### src/rtl/ppu_scroll_pkg.sv
// Shared definitions for the PPU loopy scroll registers.
// Holds v/t bit-field offsets, PPU register indices and the pure coarse X / Y increment functions.
// Loopy address layout: yyy NN YYYYY XXXXX  (fineY, nametable Y/X, coarseY, coarseX).
package ppu_scroll_pkg;

  localparam int LOOPY_W      = 15;

  // Bit-field offsets inside v / t
  localparam int COARSE_X_LSB = 0;
  localparam int COARSE_Y_LSB = 5;
  localparam int NT_X_BIT     = 10;
  localparam int NT_Y_BIT     = 11;
  localparam int FINE_Y_LSB   = 12;

  // PPU register indices ($2000 + n)
  localparam logic [2:0] PPUCTRL   = 3'd0;
  localparam logic [2:0] PPUSTATUS = 3'd2;
  localparam logic [2:0] PPUSCROLL = 3'd5;
  localparam logic [2:0] PPUADDR   = 3'd6;
  localparam logic [2:0] PPUDATA   = 3'd7;

  // Coarse X increment; wrapping past tile 31 flips to the horizontally adjacent nametable.
  function automatic logic [LOOPY_W-1:0] loopy_inc_x(input logic [LOOPY_W-1:0] v);
    logic [LOOPY_W-1:0] r;
    r = v;
    if (v[COARSE_X_LSB +: 5] == 5'd31) begin
      r[COARSE_X_LSB +: 5] = 5'd0;
      r[NT_X_BIT]          = ~v[NT_X_BIT];
    end else begin
      r[COARSE_X_LSB +: 5] = v[COARSE_X_LSB +: 5] + 5'd1;
    end
    return r;
  endfunction

  // Fine/coarse Y increment. Row 29 is the last visible tile row and flips the vertical
  // nametable; rows 30/31 hold attribute data, and 31 wraps to 0 without flipping.
  function automatic logic [LOOPY_W-1:0] loopy_inc_y(input logic [LOOPY_W-1:0] v);
    logic [LOOPY_W-1:0] r;
    r = v;
    if (v[FINE_Y_LSB +: 3] != 3'd7) begin
      r[FINE_Y_LSB +: 3] = v[FINE_Y_LSB +: 3] + 3'd1;
    end else begin
      r[FINE_Y_LSB +: 3] = 3'd0;
      if (v[COARSE_Y_LSB +: 5] == 5'd29) begin
        r[COARSE_Y_LSB +: 5] = 5'd0;
        r[NT_Y_BIT]          = ~v[NT_Y_BIT];
      end else if (v[COARSE_Y_LSB +: 5] == 5'd31) begin
        r[COARSE_Y_LSB +: 5] = 5'd0;
      end else begin
        r[COARSE_Y_LSB +: 5] = v[COARSE_Y_LSB +: 5] + 5'd1;
      end
    end
    return r;
  endfunction

endpackage

### src/rtl/ppu_loopy_incrementer.sv
// Combinational next-v generator: coarse X step, Y step, and the dot-256 composite (X then Y).
// Latency: zero (pure combinational). Backpressure: none.
// Ports: v_in (current v) -> v_inc_x, v_inc_y, v_inc_xy (candidate next values).
module ppu_loopy_incrementer
  import ppu_scroll_pkg::*;
(
  input  logic [LOOPY_W-1:0] v_in,
  output logic [LOOPY_W-1:0] v_inc_x,
  output logic [LOOPY_W-1:0] v_inc_y,
  output logic [LOOPY_W-1:0] v_inc_xy
);

  always_comb begin
    v_inc_x  = loopy_inc_x(v_in);
    v_inc_y  = loopy_inc_y(v_in);
    // X and Y touch disjoint fields, but composing keeps the ordering explicit.
    v_inc_xy = loopy_inc_y(loopy_inc_x(v_in));
  end

endmodule

### src/rtl/ppu_scroll_registers.sv
// PPU loopy scroll state (v, t, fine X, write toggle w, inc32) fed by CPU register accesses and render strobes.
// Latency: one clock; every output is a flop updated on the edge that samples the access/strobe.
// Backpressure: none; CPU strobes are always accepted, render strobes act only when clock_EN=1.
// Ports: clock/reset (sync, active-high); clock_EN, background_EN, sprite_EN, lineCount,
//   incrementX/Y, resetX/Y from the render controller; reg_wr/reg_rd/reg_addr/reg_wdata CPU side;
//   outputs vramAddr (v), tempAddr (t), fineX, writeToggle (w), inc32.
// Build option: PPUDATA_RENDER_GLITCH_EN makes PPUDATA accesses during rendering do the dot-256 X+Y step.
module ppu_scroll_registers
  import ppu_scroll_pkg::*;
#(
  parameter int ADDR_W          = 15,
  parameter int PRE_RENDER_LINE = 261,
  parameter int VISIBLE_LINES   = 240
) (
  input  logic              clock,
  input  logic              reset,
  input  logic              clock_EN,
  input  logic              background_EN,
  input  logic              sprite_EN,
  input  logic [8:0]        lineCount,
  input  logic              incrementX,
  input  logic              incrementY,
  input  logic              resetX,
  input  logic              resetY,
  input  logic              reg_wr,
  input  logic              reg_rd,
  input  logic [2:0]        reg_addr,
  input  logic [7:0]        reg_wdata,
  output logic [ADDR_W-1:0] vramAddr,
  output logic [ADDR_W-1:0] tempAddr,
  output logic [2:0]        fineX,
  output logic              writeToggle,
  output logic              inc32
);

  logic [ADDR_W-1:0] v_q, v_d;
  logic [ADDR_W-1:0] t_q, t_d;
  logic [2:0]        fine_x_q, fine_x_d;
  logic              w_q, w_d;
  logic              inc32_q, inc32_d;

  logic [ADDR_W-1:0] v_inc_x, v_inc_y, v_inc_xy;
  logic [ADDR_W-1:0] render_v;
  logic [ADDR_W-1:0] linear_v;
  logic [ADDR_W-1:0] data_v;
  logic              render_active;
  logic              cpu_wr, cpu_rd;

  ppu_loopy_incrementer u_inc (
    .v_in     (v_q),
    .v_inc_x  (v_inc_x),
    .v_inc_y  (v_inc_y),
    .v_inc_xy (v_inc_xy)
  );

  assign render_active = (background_EN | sprite_EN) &&
                         ((lineCount < 9'(VISIBLE_LINES)) || (lineCount == 9'(PRE_RENDER_LINE)));

  // Simultaneous read+write is a protocol error; the write is honoured and the read dropped.
  assign cpu_wr = reg_wr;
  assign cpu_rd = reg_rd & ~reg_wr;

  assign linear_v = v_q + (inc32_q ? ADDR_W'(32) : ADDR_W'(1));

`ifdef PPUDATA_RENDER_GLITCH_EN
  assign data_v = render_active ? v_inc_xy : linear_v;
`else
  // Render state has no consumer in this build.
  logic render_active_unused;
  assign render_active_unused = render_active;
  assign data_v = linear_v;
`endif

  // Render-path candidate: increments first, then t->v copies override their own fields.
  always_comb begin
    render_v = v_q;
    if (incrementX && incrementY) begin
      render_v = v_inc_xy;
    end else if (incrementX) begin
      render_v = v_inc_x;
    end else if (incrementY) begin
      render_v = v_inc_y;
    end
    if (resetX) begin
      render_v[COARSE_X_LSB +: 5] = t_q[COARSE_X_LSB +: 5];
      render_v[NT_X_BIT]          = t_q[NT_X_BIT];
    end
    if (resetY) begin
      render_v[FINE_Y_LSB +: 3]   = t_q[FINE_Y_LSB +: 3];
      render_v[NT_Y_BIT]          = t_q[NT_Y_BIT];
      render_v[COARSE_Y_LSB +: 5] = t_q[COARSE_Y_LSB +: 5];
    end
  end

  always_comb begin
    t_d      = t_q;
    fine_x_d = fine_x_q;
    w_d      = w_q;
    inc32_d  = inc32_q;
    v_d      = v_q;

    if (cpu_wr) begin
      case (reg_addr)
        PPUCTRL: begin
          t_d[NT_Y_BIT:NT_X_BIT] = reg_wdata[1:0];
          inc32_d                = reg_wdata[2];
        end
        PPUSCROLL: begin
          if (!w_q) begin
            t_d[COARSE_X_LSB +: 5] = reg_wdata[7:3];
            fine_x_d               = reg_wdata[2:0];
            w_d                    = 1'b1;
          end else begin
            t_d[COARSE_Y_LSB +: 5] = reg_wdata[7:3];
            t_d[FINE_Y_LSB +: 3]   = reg_wdata[2:0];
            w_d                    = 1'b0;
          end
        end
        PPUADDR: begin
          if (!w_q) begin
            t_d[13:8] = reg_wdata[5:0];
            t_d[14]   = 1'b0;
            w_d       = 1'b1;
          end else begin
            t_d[7:0]  = reg_wdata;
            w_d       = 1'b0;
          end
        end
        default: ;
      endcase
    end else if (cpu_rd && (reg_addr == PPUSTATUS)) begin
      w_d = 1'b0;
    end

    // v priority: PPUADDR second-write copy, then PPUDATA access, then render operations.
    if (cpu_wr && (reg_addr == PPUADDR) && w_q) begin
      v_d = t_d;
    end else if ((cpu_wr || cpu_rd) && (reg_addr == PPUDATA)) begin
      v_d = data_v;
    end else if (clock_EN) begin
      v_d = render_v;
    end
  end

  always_ff @(posedge clock) begin
    if (reset) begin
      v_q      <= '0;
      t_q      <= '0;
      fine_x_q <= '0;
      w_q      <= 1'b0;
      inc32_q  <= 1'b0;
    end else begin
      v_q      <= v_d;
      t_q      <= t_d;
      fine_x_q <= fine_x_d;
      w_q      <= w_d;
      inc32_q  <= inc32_d;
    end
  end

  assign vramAddr    = v_q;
  assign tempAddr    = t_q;
  assign fineX       = fine_x_q;
  assign writeToggle = w_q;
  assign inc32       = inc32_q;

endmodule

### config.mk
export PLATFORM = ihp-sg13g2
export DESIGN_NAME = ppu_scroll_registers
export DESIGN_NICKNAME = d
export VERILOG_FILES = /design/src/rtl/ppu_scroll_pkg.sv /design/src/rtl/ppu_loopy_incrementer.sv /design/src/rtl/ppu_scroll_registers.sv
export SDC_FILE = /design/constraint.sdc
export NUM_CORES = 1
export LEC_CHECK = 0
export ABC_AREA = 1
export BUFFER_PORTS_ARGS = -buffer_cell sg13g2_buf_4
export CAP_MARGIN = 5
export CORE_MARGIN = 22
export CORE_UTILIZATION = 40
export CTS_CLUSTER_SIZE = 8
export DETAILED_ROUTE_END_ITERATION = 8
export PLACE_DENSITY = 0.68
export SYNTH_ARGS = -nofsm -noshare
export SYNTH_HDL_FRONTEND = slang
export SYNTH_HIERARCHICAL = 1
export SYNTH_SLANG_ARGS = --single-unit
### constraint.sdc
create_clock -name clock -period 1.7 [get_ports clock]
set_clock_uncertainty 0.1 [all_clocks]
set_input_delay 0.51 -clock clock [delete_from_list [all_inputs] [get_ports clock]]
set_output_delay 0.51 -clock clock [all_outputs]
set_load 0.01 [all_outputs]
==> results of run 1 <==
cell type report:
type,count,area [sq um],area share
repair buffers,132,1400,0.213
flip-flops and latches,35,1720,0.260
clock buffers,9,131,0.0198
clock inverters,5,27.2,0.00412
inverters,51,281,0.0426
multi-input cells,301,2790,0.422
tie cells,35,254,0.0385
per-layer routing:
layer,vias to the layer above,routed length (um)
Metal1,1700,-
Metal5,-,0
Metal4,0,509
Metal3,90,5820
Metal2,1444,6480
timing repair:
item,4_1_cts,5_1_grt
gates resized for setup,0,3
pin swaps,0,1
setup buffers,1,4
endpoints found under the setup margin,1,6
cell usage in the layout (no fill, tap or decap), drive strengths merged:
cell	count
xor2	6
inv	56
a21oi	59
o21ai	40
nand2b	5
nand2	59
and2	3
nor2	42
a221oi	9
nor2b	8
a22oi	20
dfrbpq	35
a21o	3
xnor2	5
nand3	25
buf	141
and3	2
tiehi	35
nand4	4
nor3	9
nor4	2
power by group:
part | switching (mW) | internal, mW
combinational | 0.209 | 0.160
sequential | 0.0283 | 1.16
clock | 0.217 | 0.203
total | 0.454 | 1.53
tightest hold or removal path, delay by kind of cell, from the launching register on:
kind             cells  cell delay, ns
flip-flops           1            0.19
AO/OA/AOI/OAI        1            0.06
AND/OR/NAND/NOR      1            0.04
synthesized netlist by cell type, types with 6 or more instances:
cell type	n
nor3_1	6
o21ai_1	40
dfrbpq_1	35
a221oi_1	9
nand3_1	25
a22oi_1	20
nor2_1	40
nor2b_1	7
buf_1	43
xor2_1	6
inv_1	50
nand2_1	56
a21oi_1	58
state kept, by name, summed over array words and instances, names as in the netlist:
name         count
tempAddr        15
vramAddr        15
fineX            3
inc32            1
writeToggle      1
logic make-up after synthesis:
| kind of cell | after synthesis | synth area share |
|---|---|---|
| AND/OR/NAND/NOR | 159 | 0.261 |
| flip-flops | 35 | 0.336 |
| other | 1 | 0.00142 |
| XOR/XNOR | 11 | 0.0313 |
| AO/OA/AOI/OAI | 131 | 0.253 |
| buffers and inverters | 95 | 0.118 |
final timing paths:
path                   to  slack (ns)  cells past startpoint
max          vramAddr[14]        0.07                     13
min           tempAddr[1]        0.22                      2
max reg2reg  vramAddr[14]        0.09                     12
min reg2reg   tempAddr[1]        0.22                      2
through the flow:
stage	cell area, sq um	util	hold WS (ns)
final	6600	0.534	0.223
after detailed placement	6400	0.517	0.208
after floorplan	5350	-	0.218
after CTS	6560	0.531	0.221
after global placement	6400	0.517	0.218
after global routing	6600	0.534	0.240
==> reports/results.tsv, run 1 <==
stage	metric	value	unit
status	status	finished, final reports clean	
global_route	grt_pass1_vias	3163	
critical_path	crit_fanout	5	
drt	drt_iter0_markers	236	
drt	dr.pass1.iters	4	
global_route	grt_usage	0.0721	
timing	hold_viol	0	
critical_path	crit_start	reg_addr[1]	
synthesis	synth-warning-count	4	
global_route	grt_pass1_wl	19.9	mm
synthesis	yosys_register_bits	35	
timing	min_period	1.63	ns
place	port_buffers	54	
synthesis	synth_top_area_cell	dfrbpq_1	
finish	nets	596	
global_route	metal4_usage	0	
critical_path	crit_slowest_cell	a221oi_1	
finish	fillers	754	
clock_tree	clock-sinks	35	
power_and_ir_drop	p_leak	389	nW
clock_tree	cts_buffers	9	
floorplan	die_y	157	um
place	dpl_worst_slack	-0.125	ns
timing	fin_crit_sh	0.956	
timing	rsz0062_at_grt	true	
critical_path	worstPathArrival	1.64	ns
synthesis	synth_cell_types	29	
floorplan	tap_cells	0	
synthesis	syn_inst	432	
synthesis	synth.cell_area	5100	sq um
drt	via_per_inst	5.69	
global_route	antenna_found_initial	0	
timing	setup_slack	0.0742	ns
worst_hold_path	min_from	tempAddr[1]	
floorplan	std_cell_rows	29	
critical_path	worstPathCellList	buf_4, inv_1, nor2_1, nand2_1, nor2_1, inv_1, nor2_2, nor2_1, inv_1, a21oi_1, a221oi_1, nand2_2, a21oi_2	
clock_tree	cts_tree	done	
synthesis	ys.flop_type	dfrbpq_1	
floorplan	dieArea	24600	sq um
floorplan	core_area	12400	sq um
finish	area_growth	29.4	%
power_and_ir_drop	power	1.98	mW
clock_tree	clkTransAtPathRegs	0.05	ns
critical_path	critPathRequiredTime	1.71	ns
worst_hold_path	hold_path.class	register to register	
critical_path	r2r-start	inc32	
drt	wl_per_cell	22.6	um
power_and_ir_drop	p_per_area	300	nW/um^2
finish	diodes	0	
global_route	grt_busiest_layer	Metal2	
critical_path	startpoint_type	input port	
global_route	grt_overflow	0	
drt	wl	12.8	mm
global_route	gr-usage-metal3	0.116	
clock_tree	clkLatencyLatePin	0.23	ns
place	dp_hpwl	10.6	mm
clock_tree	max-clock-path-buffers	2	
timing	maxSlewViolCount	0	
floorplan	die_width	157	um
clock_tree	clock-root-buffer	buf_4	
synthesis	synth_top_area_frac	0.336	
drt	antenna_left	0	
synthesis	synth_area_leaders	dfrbpq_1 34%, a21oi_1 10%, nand2_1 8.0%	
global_route	grt_max_degree	9	
floorplan	ios	66	
timing	timing.fmax	0.615	GHz
timing	drv_fanout	0	
place	gp_congestion	0.513	
run	max_cap_violations	0	
drt	vias	3234	
synthesis	syn_avg_cell_area	11.8	sq um
drt	drc	0	
place	dp_cells	549	
critical_path	cp_num_buf_inv	4	
critical_path	cpPeakStageDelay	0.22	ns
timing	fin_setup_tns	0	ns
critical_path	worstSetupEndpointType	register	
clock_tree	ctsHoldBuffers	0	
clock_tree	h-tree-depth	3	
finish	stdcell_count	568	
finish	drive_gt1_frac	0.158	
timing	tightest_slew	0.251	ns
critical_path	crit_family	simple AND/OR/NAND/NOR gates	
power_and_ir_drop	ir_drop	3.29	mV
timing	setup_viol_count_final	0	
synthesis	yosysSeqAreaShare	0.336	
critical_path	path_class	input port to register	
floorplan	initial_utilization	0.413	
timing	slew_headroom	0.900	
global_route	grt_util_metal2	0.181	
(Power assumes the default switching activity.)
==> inputs of run 2 (changes only) <==
- CORE_UTILIZATION: 40 -> 45
- PLACE_DENSITY: 0.68 -> 0.75
- RECOVER_POWER: default -> 50
==> reports/results.tsv, run 2 (synthesis results as in run 1) <==
stage	metric	value	unit	change
status	status	finished, final reports clean		
worst_hold_path	hold_path.class	register to register		
floorplan	die_width	151	um	-4.1%
floorplan	dieArea	22700	sq um	-8.1%
run	max_cap_violations	0		unchanged
global_route	grt_max_degree	9		unchanged
critical_path	worstPathArrival	1.64	ns	about the same
place	dp_hpwl	10.7	mm	+1.1%
floorplan	initial_utilization	0.471		+0.0587
worst_hold_path	min_from	tempAddr[0]		
timing	min_period	1.64	ns	+0.0162 ns
floorplan	die_y	151	um	-4.1%
global_route	grt_pass1_vias	3205		+1.3%
power_and_ir_drop	seq_power_share	0.605		+0.003
timing	setup_viol_count_final	0		unchanged
global_route	grt_pass1_wl	20.0	mm	+0.43%
critical_path	crit_start	inc32		
finish	nets	599		+0.50%
power_and_ir_drop	p_per_area	300	nW/um^2	about the same
critical_path	r2r-start	inc32		
drt	vias	3328		+2.9%
timing	rsz0062_at_grt	true		
critical_path	crit_slowest_cell	dfrbpq_2		
place	port_buffers	54		unchanged
timing	drv_fanout	0		unchanged
clock_tree	clock-sinks	35		unchanged
critical_path	critPathRequiredTime	1.70	ns	about the same
timing	hold_viol	0		unchanged
floorplan	core_area	10800	sq um	-12%
critical_path	crit_fanout	4		-1
place	gp_congestion	0.512		-0.31%
drt	drt_iter0_markers	279		+18%
critical_path	cpPeakStageDelay	0.21	ns	about the same
power_and_ir_drop	p_switching	0.450	mW	-0.95%
clock_tree	clock-root-buffer	buf_4		
finish	area_growth	28.8	%	
global_route	antenna_found_initial	0		unchanged
finish	final_common_cell	buf_1		
drt	drc	0		unchanged
critical_path	path_class	register to register		
clock_tree	clkTransAtPathRegs	0.04	ns	about the same
critical_path	worstPathCellList	inv_2, nand3_1, nor3_2, nand3_1, nand2_2, nand4_1, buf_2, nor2_2, nand2_2, nor2b_2, nand4_1, nand3_1, nand2_2, a21oi_2		
power_and_ir_drop	p_leak	287	nW	-26%
floorplan	tap_cells	0		unchanged
drt	wl_per_cell	23.0	um	+1.9%
clock_tree	cts_buffers	9		unchanged
finish	final_cell_mix	83 x buf_1, 58 x a21oi_1, 54 x inv_1, 54 x nand2_1, 40 x o21ai_1		
critical_path	startpoint_type	register		
drt	dr.pass1.iters	4		unchanged
clock_tree	cts_tree	done		
timing	timing.fmax	0.609	GHz	-0.99%
power_and_ir_drop	power	1.97	mW	-0.47%
timing	tightest_slew	0.280	ns	+0.0285 ns
timing	slew_headroom	0.888		-0.0114
drt	via_per_inst	5.83		+2.4%
global_route	grt_usage	0.0786		+0.00648
clock_tree	max-clock-path-buffers	2		unchanged
power_and_ir_drop	power_frac_clock	0.210		-0.002
finish	drive_gt1_frac	0.112		-0.0464
finish	fin_util	0.607		+0.0730
power_and_ir_drop	intPower	1.52	mW	-0.32%
clock_tree	h-tree-depth	3		unchanged
power_and_ir_drop	ir_drop	2.95	mV	-10%
timing	maxSlewViolCount	0		unchanged
drt	wl	13.1	mm	+2.5%
drt	antenna_left	0		unchanged
floorplan	std_cell_rows	27		-6.9%
critical_path	worstSetupEndpointType	register		
power_and_ir_drop	swShare	0.228		-0.00111
timing	fin_crit_sh	0.966		+0.00952
timing	fin_setup_tns	0	ns	unchanged
global_route	grt_overflow	0		unchanged
finish	diodes	0		unchanged
clock_tree	clkLatencyLatePin	0.22	ns	about the same
floorplan	ios	66		unchanged
power_and_ir_drop	p_comb_frac	0.185		about the same
timing	hold_slack	0.217	ns	-0.00605 ns
-- run 2: cell types whose count changed in the layout (fill, tap and decap cells not counted), moves of 2 or more --
cell and delta:
buf_1 +16, buf_2 -3, dlygate4sd2_1 +15, buf_4 -27
buf_8 +2
-- run 2: timing repair --
action,CTS,global route
setup buffers,1,6
pin swaps,0,3
hold buffers,0,0
gates resized for setup,0,6
endpoints found under the setup margin,3,6
gates cloned,0,0
-- run 2: layout make-up --
class / count / area (sq um)
multi-input cells: 301 / 2800
tie cells: 35 / 254
clock inverters: 5 / 27.2
fillers: 651 / 4250
inverters: 51 / 281
repair buffers: 135 / 1370
flip-flops and latches: 35 / 1720
clock buffers: 9 / 131
-- run 2: power groups by stage --
stage | Clock [mW] | Combinational [mW] | Sequential, mW
detailed placement | 0 | 0.365 | 1.21
finish | 0.414 | 0.365 | 1.19
global route | 0.452 | 0.404 | 1.20
CTS | 0.422 | 0.368 | 1.19
floorplan | 0 | 0.199 | 1.22
global placement | 0 | 0.354 | 1.20
-- run 2: critical path, delay by kind of cell (launching register included) --
family	cells	cell delay [ns]
AND/OR/NAND/NOR	11	1.02
buffers and inverters	2	0.14
AO/OA/AOI/OAI	1	0.06
flip-flops	1	0.21
-- run 2: path summary, 6_finish.rpt --
check,endpoint,slack [ns],cells after the start
min reg2reg,tempAddr[0],0.22,2
max,vramAddr[14],0.06,14
min,tempAddr[0],0.22,2
max reg2reg,vramAddr[14],0.06,14
-- run 2: per-layer routing --
layer | routed length [um] | part of all wire | up-vias | global-route usage
Metal1 | - | - | 1707 | -
Metal2 | 6610 | 0.50 | 1481 | 0.199
Metal3 | 5790 | 0.44 | 140 | 0.123
Metal4 | 734 | 0.056 | 0 | 0.00230
Metal5 | 0 | 0 | - | 0
-- run 2: through the flow --
step,std cells,cell area [sq um],setup slack [ns]
after global routing,571,6570,-0.0492
after CTS,565,6600,0.0179
after global placement,550,6430,-0.0373
after floorplan,466,5350,0.0304
after detailed placement,550,6430,-0.0888
final,571,6570,0.0580
==> inputs of run 3 (changes only) <==
- SETUP_SLACK_MARGIN: default -> 0.3
==> reports/results.tsv, run 3 (synthesis results as in run 1) <==
stage	metric	value	unit	change
status	status	finished, final reports clean		
clock_tree	clkLatencyLatePin	0.23	ns	about the same
timing	slew_headroom	0.888		-0.000952
power_and_ir_drop	p_per_area	300	nW/um^2	about the same
timing	timing.fmax	0.595	GHz	-2.3%
place	port_buffers	54		unchanged
timing	rsz0062_at_grt	true		
place	gp_congestion	0.510		-0.39%
power_and_ir_drop	ir_drop	2.59	mV	-12%
drt	wl_per_cell	23.4	um	+1.9%
floorplan	ios	66		unchanged
drt	antenna_left	0		unchanged
critical_path	crit_fanout	3		-1
drt	metal3_length	5.92	mm	+2.2%
floorplan	initial_utilization	0.471		unchanged
finish	diodes	0		unchanged
timing	tightest_slew	0.282	ns	+0.00239 ns
global_route	antenna_found_initial	0		unchanged
clock_tree	cts_buffers	9		unchanged
critical_path	worstSetupEndpointType	register		
finish	nets	598		-0.17%
clock_tree	h-tree-depth	3		unchanged
timing	hold_viol	0		unchanged
timing	min_period	1.68	ns	+0.0394 ns
floorplan	dieArea	22700	sq um	unchanged
finish	final_common_cell	buf_1		
floorplan	std_cell_rows	27		unchanged
clock_tree	clock-root-buffer	buf_4		
finish	final_cell_mix	78 x buf_1, 56 x a21oi_1, 50 x nand2_1		
global_route	grt_usage	0.0802		+0.00158
clock_tree	clkTransAtPathRegs	0.04	ns	about the same
run	max_cap_violations	0		unchanged
drt	drt_iter0_markers	302		+8.2%
timing	setup_slack	0.0187	ns	-0.0394 ns
place	dp_hpwl	10.4	mm	-2.3%
floorplan	core_area	10800	sq um	unchanged
global_route	grt_max_degree	9		unchanged
worst_hold_path	hold_path.class	register to register		
global_route	grt_pass1_wl	20.2	mm	+0.86%
critical_path	startpoint_type	register		
finish	area_growth	30.8	%	
floorplan	die_width	151	um	unchanged
drt	drc	0		unchanged
global_route	grt_pass1_vias	3244		+1.2%
drt	wl	13.4	mm	+2.0%
critical_path	worstPathArrival	1.69	ns	+0.05 ns
timing	drv_fanout	0		unchanged
finish	fillers	608		-6.6%
place	dpl_worst_slack	-0.00311	ns	+0.0857 ns
drt	routed-wl-metal4	894	um	+22%
floorplan	tap_cells	0		unchanged
clock_tree	cts_tree	done		
drt	drt-metal2-wl	6.59	mm	-0.32%
clock_tree	max-clock-path-buffers	2		unchanged
timing	maxSlewViolCount	0		unchanged
floorplan	die_y	151	um	unchanged
critical_path	critPathRequiredTime	1.70	ns	about the same
clock_tree	clock-sinks	35		unchanged
power_and_ir_drop	p_leak	291	nW	+1.6%
global_route	grt_overflow	0		unchanged
critical_path	path_class	register to register		
finish	fin_util	0.617		+0.00972
drt	vias	3360		+0.96%
timing	hold_slack	0.220	ns	+0.00290 ns
drt	via_per_inst	5.87		+0.79%
finish	drive_gt1_frac	0.182		+0.0697
timing	setup_viol_count_final	0		unchanged
timing	fin_crit_sh	0.989		+0.0232
drt	dr.pass1.iters	5		+1
-- run 3: changes by cell type in the layout (fill, tap and decap cells not counted), sizes merged --
cell         previous run  this run
buf                   129       138
dlygate4sd2            15         7
-- run 3: power breakdown --
group / internal (mW) / switching, mW
clock: 0.216 / 0.218
sequential: 1.17 / 0.0292
combinational: 0.157 / 0.215
total: 1.54 / 0.462
-- run 3: path summary, 6_finish.rpt --
kind	from	end	slack, ns	depth (start not counted)
worst min register to register	tempAddr[4]	tempAddr[4]	0.22	2
worst max-delay path	inc32	vramAddr[13]	0.02	14
worst max register to register	inc32	vramAddr[13]	0.02	14
worst min-delay path	tempAddr[4]	tempAddr[4]	0.22	2
-- run 3: final cells by class --
type | count | area [sq um] | share of cell area
inverters | 51 | 318 | 0.0476
tie cells | 35 | 254 | 0.0380
multi-input cells | 301 | 2840 | 0.426
flip-flops and latches | 35 | 1720 | 0.258
clock buffers | 11 | 145 | 0.0217
clock inverters | 5 | 27.2 | 0.00408
repair buffers | 134 | 1370 | 0.205
-- run 3: repair_timing --
item	4_1_cts	5_1_grt
resized for setup	11	29
cloned	0	0
setup buffers	18	4
endpoints found under the setup margin	14	24
hold buffers	0	0
pin swaps	12	8
-- run 3: layer usage --
metal   vias up  part of all wire  GRT usage
Metal5        -                 0          0
Metal4        0             0.067   0.000209
Metal3      143              0.44      0.128
Metal2     1510              0.49      0.202
Metal1     1707                 -          -
-- run 3: worst max-delay path, cell delays in order, from the launching register on --
cell	delay, ns
dfrbpq_2	0.20
inv_2	0.03
nand3_1	0.11
nor3_2	0.13
nand3_1	0.17
nand2_2	0.08
nand4_1	0.11
buf_1	0.11
nor3_2	0.11
nand3_1	0.09
nand2b_1	0.06
nand3_1	0.07
nand2_1	0.06
nand2_2	0.07
a21oi_2	0.06
-- run 3: per-stage QoR --
stage               std cells  power, mW  TNS [ns]  cell area [sq um]
global route              572       2.08    -0.529               6680
finish                    572       2.00         0               6680
detailed placement        534       1.56  -0.00311               6330
CTS                       568       2.00         0               6650
floorplan                 466       1.42         0               5430
global placement          534       1.56         0               6330
